$ cat src/rtl/pic_pkg.sv
// Shared types and constants for the interrupt-controller command sequencer.
// Holds the init FSM state encoding, OCW2 command codes and command-byte bit positions.
package pic_pkg;

    typedef enum logic [2:0] {
        ST_IDLE      = 3'd0,
        ST_WAIT_ICW2 = 3'd1,
        ST_WAIT_ICW3 = 3'd2,
        ST_WAIT_ICW4 = 3'd3,
        ST_READY     = 3'd4
    } state_t;

    // OCW2 {R, SL, EOI} codes
    localparam logic [2:0] OCW2_RAEOI_CLR = 3'b000;
    localparam logic [2:0] OCW2_NSEOI     = 3'b001;
    localparam logic [2:0] OCW2_NOP       = 3'b010;
    localparam logic [2:0] OCW2_SEOI      = 3'b011;
    localparam logic [2:0] OCW2_RAEOI_SET = 3'b100;
    localparam logic [2:0] OCW2_ROT_NSEOI = 3'b101;
    localparam logic [2:0] OCW2_SETPRIO   = 3'b110;
    localparam logic [2:0] OCW2_ROT_SEOI  = 3'b111;

    localparam int ICW1_IC4_BIT   = 0;
    localparam int ICW1_SNGL_BIT  = 1;
    localparam int ICW1_LTIM_BIT  = 3;
    localparam int ICW1_SEL_BIT   = 4;
    localparam int ICW4_AEOI_BIT  = 1;
    localparam int OCW3_SEL_BIT   = 3;
    localparam int OCW3_RIS_BIT   = 0;
    localparam int OCW3_RR_BIT    = 1;
    localparam int OCW3_P_BIT     = 2;
    localparam int OCW3_SMM_BIT   = 5;
    localparam int OCW3_ESMM_BIT  = 6;

endpackage

$ cat src/rtl/pic_ocw2_decoder.sv
// Combinational decode of the OCW2 {R, SL, EOI} field into command strobes.
// The sequencer qualifies these with the OCW2 write condition and registers them.
module pic_ocw2_decoder
    import pic_pkg::*;
(
    input  logic [2:0] i_code,
    output logic       o_eoi,
    output logic       o_specific,
    output logic       o_rotate,
    output logic       o_setprio,
    output logic       o_raeoi_set,
    output logic       o_raeoi_clr
);

    always_comb begin
        o_eoi       = 1'b0;
        o_specific  = 1'b0;
        o_rotate    = 1'b0;
        o_setprio   = 1'b0;
        o_raeoi_set = 1'b0;
        o_raeoi_clr = 1'b0;
        case (i_code)
            OCW2_NSEOI:     o_eoi = 1'b1;
            OCW2_SEOI: begin
                o_eoi      = 1'b1;
                o_specific = 1'b1;
            end
            OCW2_ROT_NSEOI: begin
                o_eoi    = 1'b1;
                o_rotate = 1'b1;
            end
            OCW2_ROT_SEOI: begin
                o_eoi      = 1'b1;
                o_specific = 1'b1;
                o_rotate   = 1'b1;
            end
            // set priority is a rotation to a chosen level
            OCW2_SETPRIO: begin
                o_setprio = 1'b1;
                o_rotate  = 1'b1;
            end
            OCW2_RAEOI_SET: o_raeoi_set = 1'b1;
            OCW2_RAEOI_CLR: o_raeoi_clr = 1'b1;
            default:        ;
        endcase
    end

endmodule

$ cat src/rtl/pic_command_sequencer.sv
// Write-side controller: sequences ICW1..ICW4, then decodes OCW1..OCW3 into
// mask, mode bits and one-cycle command pulses for the rest of the controller.
module pic_command_sequencer
    import pic_pkg::*;
#(
    parameter int                NUM_IR      = 8,
    parameter logic [NUM_IR-1:0] IMR_RST_VAL = '0,
    localparam int               LVL_W       = $clog2(NUM_IR)
) (
    input  logic              i_clk,
    input  logic              i_reset,
    input  logic              i_wr_en,
    input  logic              i_a0,
    input  logic [7:0]        i_din,
    output logic              o_init_done,
    output logic [NUM_IR-1:0] o_imr,
    output logic [4:0]        o_vector_base,
    output logic              o_single_mode,
    output logic              o_level_trig,
    output logic [7:0]        o_cascade_cfg,
    output logic              o_aeoi,
    output logic              o_rotate_aeoi,
    output logic              o_eoi_pulse,
    output logic              o_eoi_specific,
    output logic [LVL_W-1:0]  o_eoi_level,
    output logic              o_rotate_pulse,
    output logic              o_setprio_pulse,
    output logic              o_read_isr,
    output logic              o_poll_req,
    output logic              o_special_mask
);

    state_t             r_state;
    logic               r_init_done;
    logic [NUM_IR-1:0]  r_imr;
    logic [4:0]         r_vector_base;
    logic               r_single, r_ltim, r_ic4;
    logic [7:0]         r_cascade_cfg;
    logic               r_aeoi, r_rotate_aeoi;
    logic               r_eoi_pulse, r_eoi_specific, r_rotate_pulse, r_setprio_pulse;
    logic [LVL_W-1:0]   r_eoi_level;
    logic               r_read_isr, r_poll_req, r_special_mask;

    logic w_eoi, w_specific, w_rotate, w_setprio, w_raeoi_set, w_raeoi_clr;
    logic w_icw1;

    assign w_icw1 = i_wr_en && !i_a0 && i_din[ICW1_SEL_BIT];

    pic_ocw2_decoder u_ocw2_dec (
        .i_code      (i_din[7:5]),
        .o_eoi       (w_eoi),
        .o_specific  (w_specific),
        .o_rotate    (w_rotate),
        .o_setprio   (w_setprio),
        .o_raeoi_set (w_raeoi_set),
        .o_raeoi_clr (w_raeoi_clr)
    );

    always_ff @(posedge i_clk) begin
        if (i_reset) begin
            r_state         <= ST_IDLE;
            r_init_done     <= 1'b0;
            r_imr           <= IMR_RST_VAL;
            r_vector_base   <= '0;
            r_single        <= 1'b0;
            r_ltim          <= 1'b0;
            r_ic4           <= 1'b0;
            r_cascade_cfg   <= '0;
            r_aeoi          <= 1'b0;
            r_rotate_aeoi   <= 1'b0;
            r_eoi_pulse     <= 1'b0;
            r_eoi_specific  <= 1'b0;
            r_eoi_level     <= '0;
            r_rotate_pulse  <= 1'b0;
            r_setprio_pulse <= 1'b0;
            r_read_isr      <= 1'b0;
            r_poll_req      <= 1'b0;
            r_special_mask  <= 1'b0;
        end else begin
            r_eoi_pulse     <= 1'b0;
            r_eoi_specific  <= 1'b0;
            r_rotate_pulse  <= 1'b0;
            r_setprio_pulse <= 1'b0;
            r_poll_req      <= 1'b0;

            if (w_icw1) begin
                r_init_done    <= 1'b0;
                r_imr          <= IMR_RST_VAL;
                r_rotate_aeoi  <= 1'b0;
                r_special_mask <= 1'b0;
                r_read_isr     <= 1'b0;
                r_single       <= i_din[ICW1_SNGL_BIT];
                r_ltim         <= i_din[ICW1_LTIM_BIT];
                r_ic4          <= i_din[ICW1_IC4_BIT];
                // no slaves in single mode, so cascade config must not linger
                if (i_din[ICW1_SNGL_BIT])
                    r_cascade_cfg <= '0;
                r_state <= ST_WAIT_ICW2;
            end else if (i_wr_en) begin
                case (r_state)
                    ST_WAIT_ICW2: if (i_a0) begin
                        r_vector_base <= i_din[7:3];
                        if (!r_single) begin
                            r_state <= ST_WAIT_ICW3;
                        end else if (r_ic4) begin
                            r_state <= ST_WAIT_ICW4;
                        end else begin
                            r_state     <= ST_READY;
                            r_init_done <= 1'b1;
                        end
                    end
                    ST_WAIT_ICW3: if (i_a0) begin
                        r_cascade_cfg <= i_din;
                        if (r_ic4) begin
                            r_state <= ST_WAIT_ICW4;
                        end else begin
                            r_state     <= ST_READY;
                            r_init_done <= 1'b1;
                        end
                    end
                    ST_WAIT_ICW4: if (i_a0) begin
                        r_aeoi      <= i_din[ICW4_AEOI_BIT];
                        r_state     <= ST_READY;
                        r_init_done <= 1'b1;
                    end
                    ST_READY: begin
                        if (i_a0) begin
                            r_imr <= i_din[NUM_IR-1:0];
                        end else if (!i_din[OCW3_SEL_BIT]) begin
                            r_eoi_level     <= i_din[LVL_W-1:0];
                            r_eoi_pulse     <= w_eoi;
                            r_eoi_specific  <= w_specific;
                            r_rotate_pulse  <= w_rotate;
                            r_setprio_pulse <= w_setprio;
                            if (w_raeoi_set)
                                r_rotate_aeoi <= 1'b1;
                            else if (w_raeoi_clr)
                                r_rotate_aeoi <= 1'b0;
                        end else begin
                            if (i_din[OCW3_RR_BIT])
                                r_read_isr <= i_din[OCW3_RIS_BIT];
                            if (i_din[OCW3_ESMM_BIT])
                                r_special_mask <= i_din[OCW3_SMM_BIT];
                            r_poll_req <= i_din[OCW3_P_BIT];
                        end
                    end
                    default: ;
                endcase
            end
        end
    end

    assign o_init_done     = r_init_done;
    assign o_imr           = r_imr;
    assign o_vector_base   = r_vector_base;
    assign o_single_mode   = r_single;
    assign o_level_trig    = r_ltim;
    assign o_cascade_cfg   = r_cascade_cfg;
    assign o_aeoi          = r_aeoi;
    assign o_rotate_aeoi   = r_rotate_aeoi;
    assign o_eoi_pulse     = r_eoi_pulse;
    assign o_eoi_specific  = r_eoi_specific;
    assign o_eoi_level     = r_eoi_level;
    assign o_rotate_pulse  = r_rotate_pulse;
    assign o_setprio_pulse = r_setprio_pulse;
    assign o_read_isr      = r_read_isr;
    assign o_poll_req      = r_poll_req;
    assign o_special_mask  = r_special_mask;

endmodule

$ cat config.mk
export PLATFORM = asap7
export DESIGN_NAME = pic_command_sequencer
export DESIGN_NICKNAME = d
export VERILOG_FILES = /design/src/rtl/pic_pkg.sv /design/src/rtl/pic_ocw2_decoder.sv /design/src/rtl/pic_command_sequencer.sv
export SDC_FILE = /design/constraint.sdc
export NUM_CORES = 1
export LEC_CHECK = 0
export ABC_AREA = 1
export BUFFER_PORTS_ARGS = -buffer_cell BUFx2_ASAP7_75t_R
export CAP_MARGIN = 20
export CORE_UTILIZATION = 49
export CORNER = BC
export CTS_CLUSTER_SIZE = 30
export DETAILED_ROUTE_END_ITERATION = 6
export GPL_TIMING_DRIVEN = 0
export PLACE_DENSITY = 0.82
export SYNTH_ARGS = -nofsm -noshare
export SYNTH_HDL_FRONTEND = slang
export SYNTH_SLANG_ARGS = --single-unit
$ cat constraint.sdc
# times in ps, capacitances in fF
create_clock -name i_clk -period 180 [get_ports i_clk]
set_clock_uncertainty 5 [all_clocks]
set_input_delay 54 -clock i_clk [delete_from_list [all_inputs] [get_ports i_clk]]
set_output_delay 54 -clock i_clk [all_outputs]
set_load 5 [all_outputs]
After elaboration in Yosys (flattened, before gate mapping)
Cells that the tools add are included.

Flip-flop bits (word level): 40. Input bits: 12.

Eq/ne operators: 18. Multiplexer cells: 27. Bitwise operators: 5. Reduce and logical (&&, ||, !) cells: 27.

Operators with widths (number): two-way mux 8 bit (5); AND reduction 5 bit (6); == test 3 bit, second input constant (5); two-way mux 1 bit (15); two-way mux 3 bit (5); AND reduction 4 bit (3); OR reduction 6 bit (2); != test 2 bit, second input constant (5); == test 3 x 2 -> 1 bit, second input constant (3); != test 3 bit, second input constant (3); one-hot mux 3 bit (3 select lines) (1); nonzero test 2 bit (4); == test 3 x 1 -> 1 bit, second input constant (2); AND reduction 6 bit (1); NOT 1 bit (5); nonzero test 4 bit (1); OR reduction 2 bit (2); OR reduction 4 bit (1); logical NOT 3 bit (1); one-hot mux 1 bit (3 select lines) (1); AND reduction 3 bit (1); nonzero test 3 bit (1); OR reduction 3 bit (1); logical AND 1 bit (2); logical NOT 1 bit (1).

Depth between registers and ports, before layout
Gate-level depths: netlist of the first run.

Depth after elaboration: 6. Gate-level depth with buffers: 7. Depth with buffers taken out: 6.

Modules after synthesis
From an unflattened synthesis of the first run, not the netlist that was laid out.

Cell total of the unflattened synthesis: 244. Area total of the unflattened synthesis: 29.656 µm².

By module, submodules not included: pic_command_sequencer (times used 1, cells an instance 236, area each 28.723 µm², seq. area each 11.664 µm²); pic_ocw2_decoder (times used 1, cells an instance 8, area each 0.933 µm², seq. area each 0.000 µm²).

Worst setup path after synthesis of the first run
No wires, ideal clock.

Path type: input port to flip-flop. From: input port i_din[4]. To: register r_cascade_cfg[5], in the netlist o_cascade_cfg[5]. Arrival time: 165.9 ps. Required time: 159.6 ps. Slack: -6.3 ps. Stages on the path: 7. Buffers on the path: 1. Cell sequence: NAND2x2 > NOR2x2 > NOR2x2 > OAI21x1 > BUFx6f > AND2x4 > NOR2x2.

Word-level cells in the longest chain between the ends: 3. Elaborated cells on any way between the ends: 7. Those cells by class: eq/ne (1); mux (1); reduce/logical (5).

Ends and longest elaborated chain: start: declaration (RTL line pic_command_sequencer.sv:14) `input logic [7:0] i_din,`; logical AND 1 bit (*) (RTL line pic_command_sequencer.sv:47) `assign w_icw1 = i_wr_en && !i_a0 && i_din[ICW1_SEL_BIT];`; != test 2 bit (no line) / nonzero test 2 bit (equally long branches); AND reduction 4 bit (no line); end signal: assignment (RTL line pic_command_sequencer.sv:113) `r_cascade_cfg <= i_din;`; end: declaration (RTL line pic_command_sequencer.sv:38) `logic [7:0] r_cascade_cfg;`.

Every way passes the cells marked *; elsewhere a longest branch is shown, timed or not. A chain may end at the register's enable or synchronous reset.

Worst setup path in the final report of the first run
From: register r_state[2]. To: register r_cascade_cfg[1], in the netlist o_cascade_cfg[1].

Word-level cells in the longest chain between the ends: 3.

Ends and longest elaborated chain: start: declaration (RTL line pic_command_sequencer.sv:33) `state_t r_state;`; start signal: assignment (RTL line pic_command_sequencer.sv:61) `r_state <= ST_IDLE;`; start signal: assignment (RTL line pic_command_sequencer.sv:98) `r_state <= ST_WAIT_ICW2;`; start signal: assignment (RTL line pic_command_sequencer.sv:104) `r_state <= ST_WAIT_ICW3;`; == test 3 x 2 -> 1 bit (RTL line pic_command_sequencer.sv:100) `case (r_state)`; nonzero test 2 bit (no line); AND reduction 4 bit (no line).

Every way passes these cells.

==> results.md, run 1 <==
- TritonCTS clock tree: done
- Critical Path RT: 203 ps
- Deepest level of the CTS H-tree: 2
- Inst Count DP: 331
- Buffer cell driving the clock tree root: BUFx2_ASAP7_75t_R
- Worst-case hold slack: 26.6 ps
- Finished Layout Cells: 339
- Die boundary height: 9.63 um
- Class of the most critical hold timing path: input port to flop
- Total gr overflow: 0
- Postcts setup bufs: 0
- Mean instance size in the synthesized netlist: 0.124 um2
- Number of setup violations in the final report: 0
- Capturing element type of the critical path: flop
- Setup repair after global routing missed its margin: false
- Routed Wire Length: 497 um
- R2r worst-path depth: 6
- Number of nets in the synthesized netlist: 243
- DRC violation count after routing: 0
- Setup Total Neg Slack: 0 ps
- Ant. Diodes: 0
- Via density: 5.82
- Die Footprint: 92.7 um2
- Nets: 296
- Fraction of layout cells with a size suffix above 1: 0.330
- Largest buffer count on any clock path: 2
- Core area: 55.1 um2
- Switching power: 172 uW
- Max-slew violations: 0
- Status: completed
- Transition time of the tightest slew-check pin: 48.2 ps
- Tot GR Track Use: 0.0699
- Reg2Reg Setup Slack: 6 ps
- Initial standard-cell utilization of the core: 0.518
- Max-capacitance violation count: 0
- Min cycle time layout: 174 ps
- Total standard cell area after synthesis: 28.5 um2
- Number of clock sinks: 40
- Vias post-DR: 1974
- First drt pass iteration count: 2
- Number of global-route vias before repair: 1900
- Cell type contributing the most total cell area after synthesis: DFFHQNx1_ASAP7_75t_R
- Register share of total power: 0.562
- Internal power: 437 uW
- Num CTS Buffers: 5
- Number of hold-slack violations in the final timing report: 0
- Pin count of the biggest net entering global routing: 13
- Number of hold buffers added after cts: 0
- PD cells: 17700 mW/mm2
- Number of design-rule violations left by the first detailed-router iteration: 25
- Synth Register Bits: 40
- Clk pwr share: 0.297
- Leading post-synthesis cells by instance count: INVx1_ASAP7_75t_R, DFFHQNx1_ASAP7_75t_R, AOI21x1_ASAP7_75t_R, NOR2x1_ASAP7_75t_R, AO21x1_ASAP7_75t_R
- Arrival time of data at the critical path endpoint: 197 ps
- Switch share: 0.282
- Final Cell Area: 34.4 um2
- Peak supply drop: 4.57 mV
- Synth Warn #: 1
- Antenna violation net count after detailed routing: 0
- Crit Path Class: flop to flop
- Clock latency reported for the late side of the worst-skew pair: 39 ps
- Row count: 27
- Cell count after synthesis: 231
- CTS clock-pin slew for the worst setup and hold paths: 26 ps
- Synth cell types: 21
- Post-synthesis to final-layout area growth: 20.4%
- Routability-driven placement congestion ratio: 0.501
- Die span in x: 9.63 um
- Fraction of the cycle the final worst path needs: 0.966
- Area fraction of the dominant cell type after synthesis: 0.409
- Cell with the most instances after synthesis: INVx1_ASAP7_75t_R
- HPWL after DPL: 409 um
- Relative slew margins: 0.849
- Logic pwr share: 0.141
- WHS Path Cells: 3
- Cell area after placement: 33.5 um2
- F_max: 5.75 GHz
- Leakage power total: 0.0206 uW
- Average wire per standard cell: 1.47 um
- First-pass GRT wire length: 809 um
- Startpoint type of the worst setup path: flop
- Async set-reset flop share out of synthesis: 0
- Critical path peak fanout: 10
- I/O pin count: 48
- Number of I/O port buffers: 46
- Seq/Total Area, Yosys: 0.409
- Most area-consuming cells after synthesis: DFFHQNx1_ASAP7_75t_R, AOI21x1_ASAP7_75t_R, INVx1_ASAP7_75t_R
- Layout Utilization: 0.624
- Most used DFF post-synth: DFFHQNx1_ASAP7_75t_R
-- sequential cells by signal (all words and copies together), names as in the netlist, 3 cells and up --
register / cells
o_cascade_cfg: 8
o_imr: 8
r_state: 3
o_vector_base: 5
o_eoi_level: 3
-- layer usage --
layer  global-route usage  vias up  wire length [um]
M5                 0.0270        0                22
M7                      0        -                 0
M3                  0.130      103               224
M1                      -      820                 -
M4                 0.0362       24                58
M2                  0.150     1027               192
M6                      0        0                 0
-- power by group through the flow --
stage	Sequential, uW	Clock, uW	Combinational (uW)
global placement	355	0	84.4
floorplan	355	0	65.4
global route	342	188	89.0
CTS	342	182	86.0
detailed placement	356	0	85.1
finish	342	181	85.6
-- worst paths after layout --
kind,from,to
worst max-delay path,r_state[2]$_SDFFE_PP0P_,o_cascade_cfg[1]$_SDFFE_PP0P_
worst min-delay path,i_din[2],o_imr[2]$_SDFFE_PP0P_
worst max register to register,r_state[2]$_SDFFE_PP0P_,o_cascade_cfg[1]$_SDFFE_PP0P_
worst min register to register,o_imr[1]$_SDFFE_PP0P_,o_imr[1]$_SDFFE_PP0P_
-- kinds of logic (layout without fill, tap and decap cells) --
logic type / count (synthesis) / after routing / synth area share
AO/OA/AOI/OAI: 61 / 61 / 0.228
buffers and inverters: 63 / 117 / 0.109
flip-flops: 40 / 40 / 0.409
AND/OR/NAND/NOR: 67 / 67 / 0.253
-- stage by stage --
stage               power, uW  setup WS, ps
finish                    609          6.19
global route              620         0.519
CTS                       610          1.99
detailed placement        441         -37.8
global placement          440         -35.8
floorplan                 421         -6.10
-- worst max-delay path, cell delays in order, from the launching register on --
cell and delay, ps:
DFFHQNx2_ASAP7_75t_R 57, NAND3x1_ASAP7_75t_R 24, NOR2x2_ASAP7_75t_R 14, OAI21x1_ASAP7_75t_R 21
BUFx6f_ASAP7_75t_R 22, NAND2x1_ASAP7_75t_R 9, AOI21x1_ASAP7_75t_R 9
-- cell type report --
cell class	count	area (um2)
multi-input combinational	128	13.9
inverter	57	2.57
clock inverter	1	0.0729
timing repair buffer	46	3.35
tap	54	1.57
fill	302	20.7
buffer	6	0.598
sequential	40	11.7
clock buffer	7	0.598
-- cell usage in the layout, fill, tap and decap left out, drive strengths merged --
cell | netlist | final
BUF | 6 | 59
INV | 57 | 58
DFFHQN | 40 | 40
AOI21 | 26 | 26
NOR2 | 24 | 24
AO21 | 17 | 17
AND2 | 11 | 11
NAND3 | 10 | 10
NAND2 | 10 | 10
AND3 | 9 | 9
OAI21 | 9 | 9
OA21 | 8 | 8
NOR3 | 2 | 2
AND4 | 1 | 1
AO22 | 1 | 1
-- what timing repair did --
action / 4_1_cts / 5_1_grt
gates resized for setup: 4 / 2
endpoints found under the setup margin: 14 / 9
cloned: 0 / 0
Note: power is estimated with default switching activity, not from simulation.
==> inputs of run 2 (changes only) <==
--- a/config.mk
+++ b/config.mk
@@ -5,7 +5,6 @@
 export SDC_FILE = /design/constraint.sdc
 export NUM_CORES = 1
 export LEC_CHECK = 0
-export ABC_AREA = 1
 export BUFFER_PORTS_ARGS = -buffer_cell BUFx2_ASAP7_75t_R
 export CAP_MARGIN = 20
 export CORE_UTILIZATION = 49
==> results.md, run 2 <==
- Setup repair after global routing missed its margin: false
- Clock latency reported for the late side of the worst-skew pair: 39 ps
- Max-slew violations: 0
- CTS resizes: 0
- Xor/xnor cell area share of the yosys netlist: 0
- Worst-case hold slack: 21.4 ps
- Total gr overflow: 0
- Average wire per standard cell: 1.62 um
- First drt pass iteration count: 4
- Most common cell after layout, fill and taps aside: BUFx2_ASAP7_75t_R
- Top routing layer used: M5
- F_max: 5.68 GHz
- Area fraction of the dominant cell type after synthesis: 0.428
- Main combinational cell family by area after synthesis: compound AO/OA/AOI/OAI gates
- Finished Layout Cells: 322
- Critical Path RT: 121 ps
- Pin count of the biggest net entering global routing: 13
- Compound-cell area share of the yosys netlist: 0.228
- Number of hold buffers added after cts: 0
- I/O pin count: 48
- Initial standard-cell utilization of the core: 0.505
- Delay contributed by the slowest stage of the critical path: 44 ps
- Tot GR Track Use: 0.0740
- Largest buffer count on any clock path: 2
- Routability-driven placement congestion ratio: 0.489
- Deepest level of the CTS H-tree: 2
- Ant. Diodes: 0
- Detailed-routed wire length on M3: 231 um
- Setup Total Neg Slack: 0 ps
- Number of nets in the synthesized netlist: 228
- Synth Register Bits: 40
- Capturing element type of the critical path: output pin
- Cell count after synthesis: 216
- Cell with the most instances after synthesis: INVx1_ASAP7_75t_R
- Antenna violation net count after detailed routing: 0
- Number of clock sinks: 40
- Max-capacitance violation count: 0
- Min cycle time layout: 176 ps
- Die boundary height: 9.46 um
- HPWL after DPL: 394 um
- Relative slew margins: 0.884
- Num CTS Buffers: 5
- Core area: 53.9 um2
- Number of I/O port buffers: 44
- Peak supply drop: 3.68 mV
- Leakage power total: 0.0219 uW
- Most area-consuming cells after synthesis: DFFHQNx1_ASAP7_75t_R, OA211x2_ASAP7_75t_R, INVx1_ASAP7_75t_R
- Startpoint type of the worst setup path: flop
- Buffer cell driving the clock tree root: BUFx2_ASAP7_75t_R
- Detailed-routing wirelength on M2: 200 um
- Critical path peak fanout: 2
- Final Cell Area: 33.0 um2
- TritonCTS clock tree: done
- Via density: 6.37
- Fraction of the cycle the final worst path needs: 0.979
- Post-synthesis to final-layout area growth: 21.1%
- Leading post-synthesis cells by instance count: INVx1_ASAP7_75t_R, DFFHQNx1_ASAP7_75t_R, OA211x2_ASAP7_75t_R, NAND2x1_ASAP7_75t_R, AND3x1_ASAP7_75t_R
- Slowest cell on crit path: DFFHQNx1_ASAP7_75t_R
- Synth cell types: 30
- Arrival time of data at the critical path endpoint: 117 ps
- Postcts setup bufs: 0
- Pre-CTS worst setup slack: -25.4 ps
- Die span in x: 9.46 um
- Number of design-rule violations left by the first detailed-router iteration: 51
- Routed Wire Length: 522 um
- Cell area after placement: 32.2 um2
- Vias post-DR: 2052
- First-pass GRT wire length: 848 um
- Total buffers and inverters traversed by the critical path: 2
- Die Footprint: 89.4 um2
- Row count: 27
- Area share of fa/ha/maj cells after synthesis: 0
- Cells along the critical path: INVx1, BUFx2
- Most used cells in the layout excluding fill and tap cells: BUFx2_ASAP7_75t_R, INVx1_ASAP7_75t_R, DFFHQNx1_ASAP7_75t_R
- Most used DFF post-synth: DFFHQNx1_ASAP7_75t_R
- Cell type contributing the most total cell area after synthesis: DFFHQNx1_ASAP7_75t_R
- Class of the most critical hold timing path: input port to flop
- CTS clock-pin slew for the worst setup and hold paths: 27 ps
- Number of global-route vias before repair: 1842
- Nets: 279
- Fraction of layout cells with a size suffix above 1: 0.422
- Mean instance size in the synthesized netlist: 0.126 um2
- Synth Warn #: 1
- Simple-gate share of the synthesized area: 0.210
- Crit Path Class: flop to output pin
- Status: completed
- Async set-reset flop share out of synthesis: 0
- Minimum setup slack in the final design: 3.81 ps
- Seq/Total Area, Yosys: 0.428
- Inst Count DP: 314
- Critical path's top delay family: flip-flops
- Number of hold-slack violations in the final timing report: 0
- DRC violation count after routing: 0
- Routed length on M4: 69 um
- Transition time of the tightest slew-check pin: 37.2 ps
- Total standard cell area after synthesis: 27.2 um2
- PD cells: 18100 mW/mm2
- Number of setup violations in the final report: 0
## run 2: changes by cell type in the layout (fill, tap and decap cells not counted), sizes merged, moves of 7 or more
| cell | delta |
|---|---|
| AOI21 | -23 |
| NAND3 | -9 |
| INV | -8 |
| AO21 | -10 |
| OR3 | +8 |
| NOR2 | -17 |
| AND2 | -8 |
| OA211 | +29 |
| NAND2 | +7 |
| OR4 | +7 |
## run 2: final cells by class
cell class | instances | area [um2]
Fill cell | 295 | 20.9
Multi-Input combinational cell | 113 | 12.0
Sequential cell | 40 | 11.7
Timing Repair Buffer | 44 | 3.22
Inverter | 49 | 2.26
Tap cell | 54 | 1.57
Buffer | 14 | 1.56
Clock buffer | 7 | 0.671
Clock inverter | 1 | 0.0729
## run 2: logic make-up (layout without fill, tap and decap cells)
| logic type | Yosys count | count (layout) |
|---|---|---|
| buf+inv | 63 | 115 |
| flops | 40 | 40 |
| simple gates | 60 | 60 |
| compound gates | 53 | 53 |
## run 2: final timing paths
check	start	endpoint	slack (ps)	cells after the start
worst max register to register	r_state[1]$_SDFFE_PP0P_	o_special_mask$_SDFFE_PP0P_	7	6
worst min register to register	o_init_done$_SDFFE_PP0P_	o_init_done$_SDFFE_PP0P_	32	1
worst max-delay path	o_cascade_cfg[1]$_SDFFE_PP0P_	o_cascade_cfg[1]	4	2
worst min-delay path	i_reset	o_single_mode$_SDFFE_PP0P_	21	2
## run 2: power breakdown
group	total [uW]	switching [uW]	internal, uW	leakage (uW)
logic	60.1	37.6	22.5	0.0148
clock network	198	113	85.4	0.000538
registers	340	1.96	338	0.00659
## run 2: through the flow
step                 util  total power [uW]
detailed placement  0.597               413
global route        0.612               610
floorplan               -               396
CTS                 0.611               598
finish              0.612               598
global placement    0.597               413
## run 2: routing by layer
metal | up-vias | track usage
M1 | 830 | -
M2 | 1059 | 0.168
M3 | 136 | 0.131
M4 | 27 | 0.0375
M5 | 0 | 0.0271
M6 | 0 | 0
M7 | - | 0
==> inputs of run 3 (changes only) <==
--- a/config.mk
+++ b/config.mk
@@ -5,8 +5,11 @@
 export SDC_FILE = /design/constraint.sdc
 export NUM_CORES = 1
 export LEC_CHECK = 0
+export ABC_AREA = 1
 export BUFFER_PORTS_ARGS = -buffer_cell BUFx2_ASAP7_75t_R
 export CAP_MARGIN = 20
+export CORE_ASPECT_RATIO = 0.7
+export CORE_MARGIN = 1
 export CORE_UTILIZATION = 49
 export CORNER = BC
 export CTS_CLUSTER_SIZE = 30
==> results.md, run 3 (same netlist as run 1, synthesis figures left out) <==
- CTS clock-pin slew for the worst setup and hold paths: 26 ps
- Die Footprint: 93.2 um2
- F_max: 5.67 GHz
- Routed Wire Length: 504 um
- Most prevalent standard cell on the critical path: NOR2x2_ASAP7_75t_R
- Pre-CTS worst setup slack: -39.0 ps
- Capturing element type of the critical path: flop
- PD cells: 17700 mW/mm2
- Number of global-route vias before repair: 1917
- Pin count of the biggest net entering global routing: 13
- Row count: 23
- Post-synthesis to final-layout area growth: 20.2%
- Routed length on M4: 58 um
- Deepest level of the CTS H-tree: 2
- Fraction of layout cells with a size suffix above 1: 0.334
- Die span in x: 11.1 um
- Setup Total Neg Slack: 0 ps
- Average wire per standard cell: 1.51 um
- Total buffers and inverters traversed by the critical path: 2
- Transition time of the tightest slew-check pin: 47.0 ps
- Die boundary height: 8.38 um
- First-pass GRT wire length: 829 um
- Critical path's top delay family: simple AND/OR/NAND/NOR gates
- Startpoint type of the worst setup path: input port
- Critical Path RT: 203 ps
- Number of hold-slack violations in the final timing report: 0
- Number of hold buffers added after cts: 0
- Delay contributed by the slowest stage of the critical path: 27 ps
- Antenna violation net count after detailed routing: 0
- Status: completed
- Number of I/O port buffers: 46
- Number of setup violations in the final report: 0
- Ant. Diodes: 0
- Worst-case hold slack: 27.0 ps
- Crit Path Class: input port to flop
- Core area: 56.3 um2
- Leakage power total: 0.0209 uW
- Num CTS Buffers: 5
- HPWL after DPL: 412 um
- Minimum setup slack in the final design: 3.73 ps
- Combined flip-flop and latch cell area: 11.7 um2
- Nets: 298
- Buffer cell driving the clock tree root: BUFx2_ASAP7_75t_R
- Arrival time of data at the critical path endpoint: 199 ps
- Most common cell after layout, fill and taps aside: BUFx2_ASAP7_75t_R
- Total gr overflow: 0
- Cells along the critical path: BUFx2, NAND2x2, NOR2x2, NOR2x2, OAI21x1, BUFx6f, NAND2x1, AOI21x1
- Detailed-routing wirelength on M2: 208 um
- Number of design-rule violations left by the first detailed-router iteration: 24
- Via density: 5.90
- Routability-driven placement congestion ratio: 0.512
- I/O pin count: 48
- Detailed-routed wire length on M3: 209 um
- First drt pass iteration count: 4
- Clock latency reported for the late side of the worst-skew pair: 39 ps
- Power after layout: 606 uW
- TritonCTS clock tree: done
- Fraction of the cycle the final worst path needs: 0.979
- DRC violation count after routing: 0
- Tot GR Track Use: 0.0699
- Setup repair after global routing missed its margin: false
- Class of the most critical hold timing path: input port to flop
- Initial standard-cell utilization of the core: 0.506
- Max-capacitance violation count: 0
- Min cycle time layout: 176 ps
- Slowest cell on crit path: NOR2x2_ASAP7_75t_R
- Most used cells in the layout excluding fill and tap cells: BUFx2_ASAP7_75t_R, INVx1_ASAP7_75t_R, DFFHQNx1_ASAP7_75t_R
- Critical path peak fanout: 10
- Filler Cells Inserted: 307
- Largest buffer count on any clock path: 2
- Relative slew margins: 0.853
- Vias post-DR: 1965
- Max-slew violations: 0
- Peak supply drop: 7.07 mV
- Area of combinational cells with multiple inputs: 13.9 um2
- Number of clock sinks: 40
==> run 3: cell types whose count changed in the layout (fill, tap and decap cells not counted), sizes merged, moves of 8 or more <==
cell,change
AOI21,+23
AO21,+10
NAND3,+9
NOR2,+17
INV,+8
OA211,-29
AND2,+8
OR3,-8
==> run 3: per-layer routing <==
metal  global-route usage  up-vias  share of wire
M7                      0        -              0
M2                  0.162     1000           0.41
M5                 0.0267        0          0.054
M4                 0.0345       28           0.12
M1                      -      824              -
M3                  0.122      113           0.41
M6                      0        0              0
==> run 3: cell type report <==
| class | count | share of cell area |
|---|---|---|
| timing repair buffer | 48 | 0.103 |
| tap | 46 | 0.0391 |
| clock inverter | 1 | 0.00212 |
| clock buffer | 7 | 0.0174 |
| multi-input combinational | 128 | 0.406 |
| buffer | 6 | 0.0174 |
| inverter | 57 | 0.0748 |
| sequential | 40 | 0.340 |
==> run 3: where the power goes <==
group / internal (uW) / total, uW / switching, uW / leakage, uW
Sequential: 339 / 342 / 2.77 / 0.00664
Clock: 67.3 / 178 / 111 / 0.000440
Combinational: 30.8 / 86.1 / 55.3 / 0.0138
Total: 437 / 606 / 169 / 0.0209
==> run 3: what timing repair did <==
action,in CTS,in global routing
endpoints found under the setup margin,14,22
gates cloned,0,0
setup buffers,0,2
resized for setup,1,5
==> run 3: path summary, 6_finish.rpt <==
kind	slack, ps	cells after the start	endpoint	startpoint
max reg2reg	6	6	o_cascade_cfg[4]$_SDFFE_PP0P_	r_state[2]$_SDFFE_PP0P_
min	27	3	o_imr[2]$_SDFFE_PP0P_	i_din[2]
max	4	8	o_cascade_cfg[4]$_SDFFE_PP0P_	i_wr_en
min reg2reg	31	1	o_imr[1]$_SDFFE_PP0P_	o_imr[1]$_SDFFE_PP0P_
==> run 3: metrics by stage <==
stage          cells  instance area (um2)  utilization
3_3_place_gp     323                 33.2        0.590
6_report         333                 34.3        0.609
3_5_place_dp     323                 33.2        0.590
2_1_floorplan    231                 28.5            -
4_1_cts          331                 33.9        0.602
5_1_grt          333                 34.3        0.609
==> run 3: worst reg2reg max path, stage by stage (launching register included) <==
cell                  delay [ps]
DFFHQNx2_ASAP7_75t_R          56
NAND3x1_ASAP7_75t_R           24
NOR2x2_ASAP7_75t_R            14
OAI21x1_ASAP7_75t_R           21
BUFx6f_ASAP7_75t_R            23
NAND2x1_ASAP7_75t_R           11
AOI21x1_ASAP7_75t_R            9
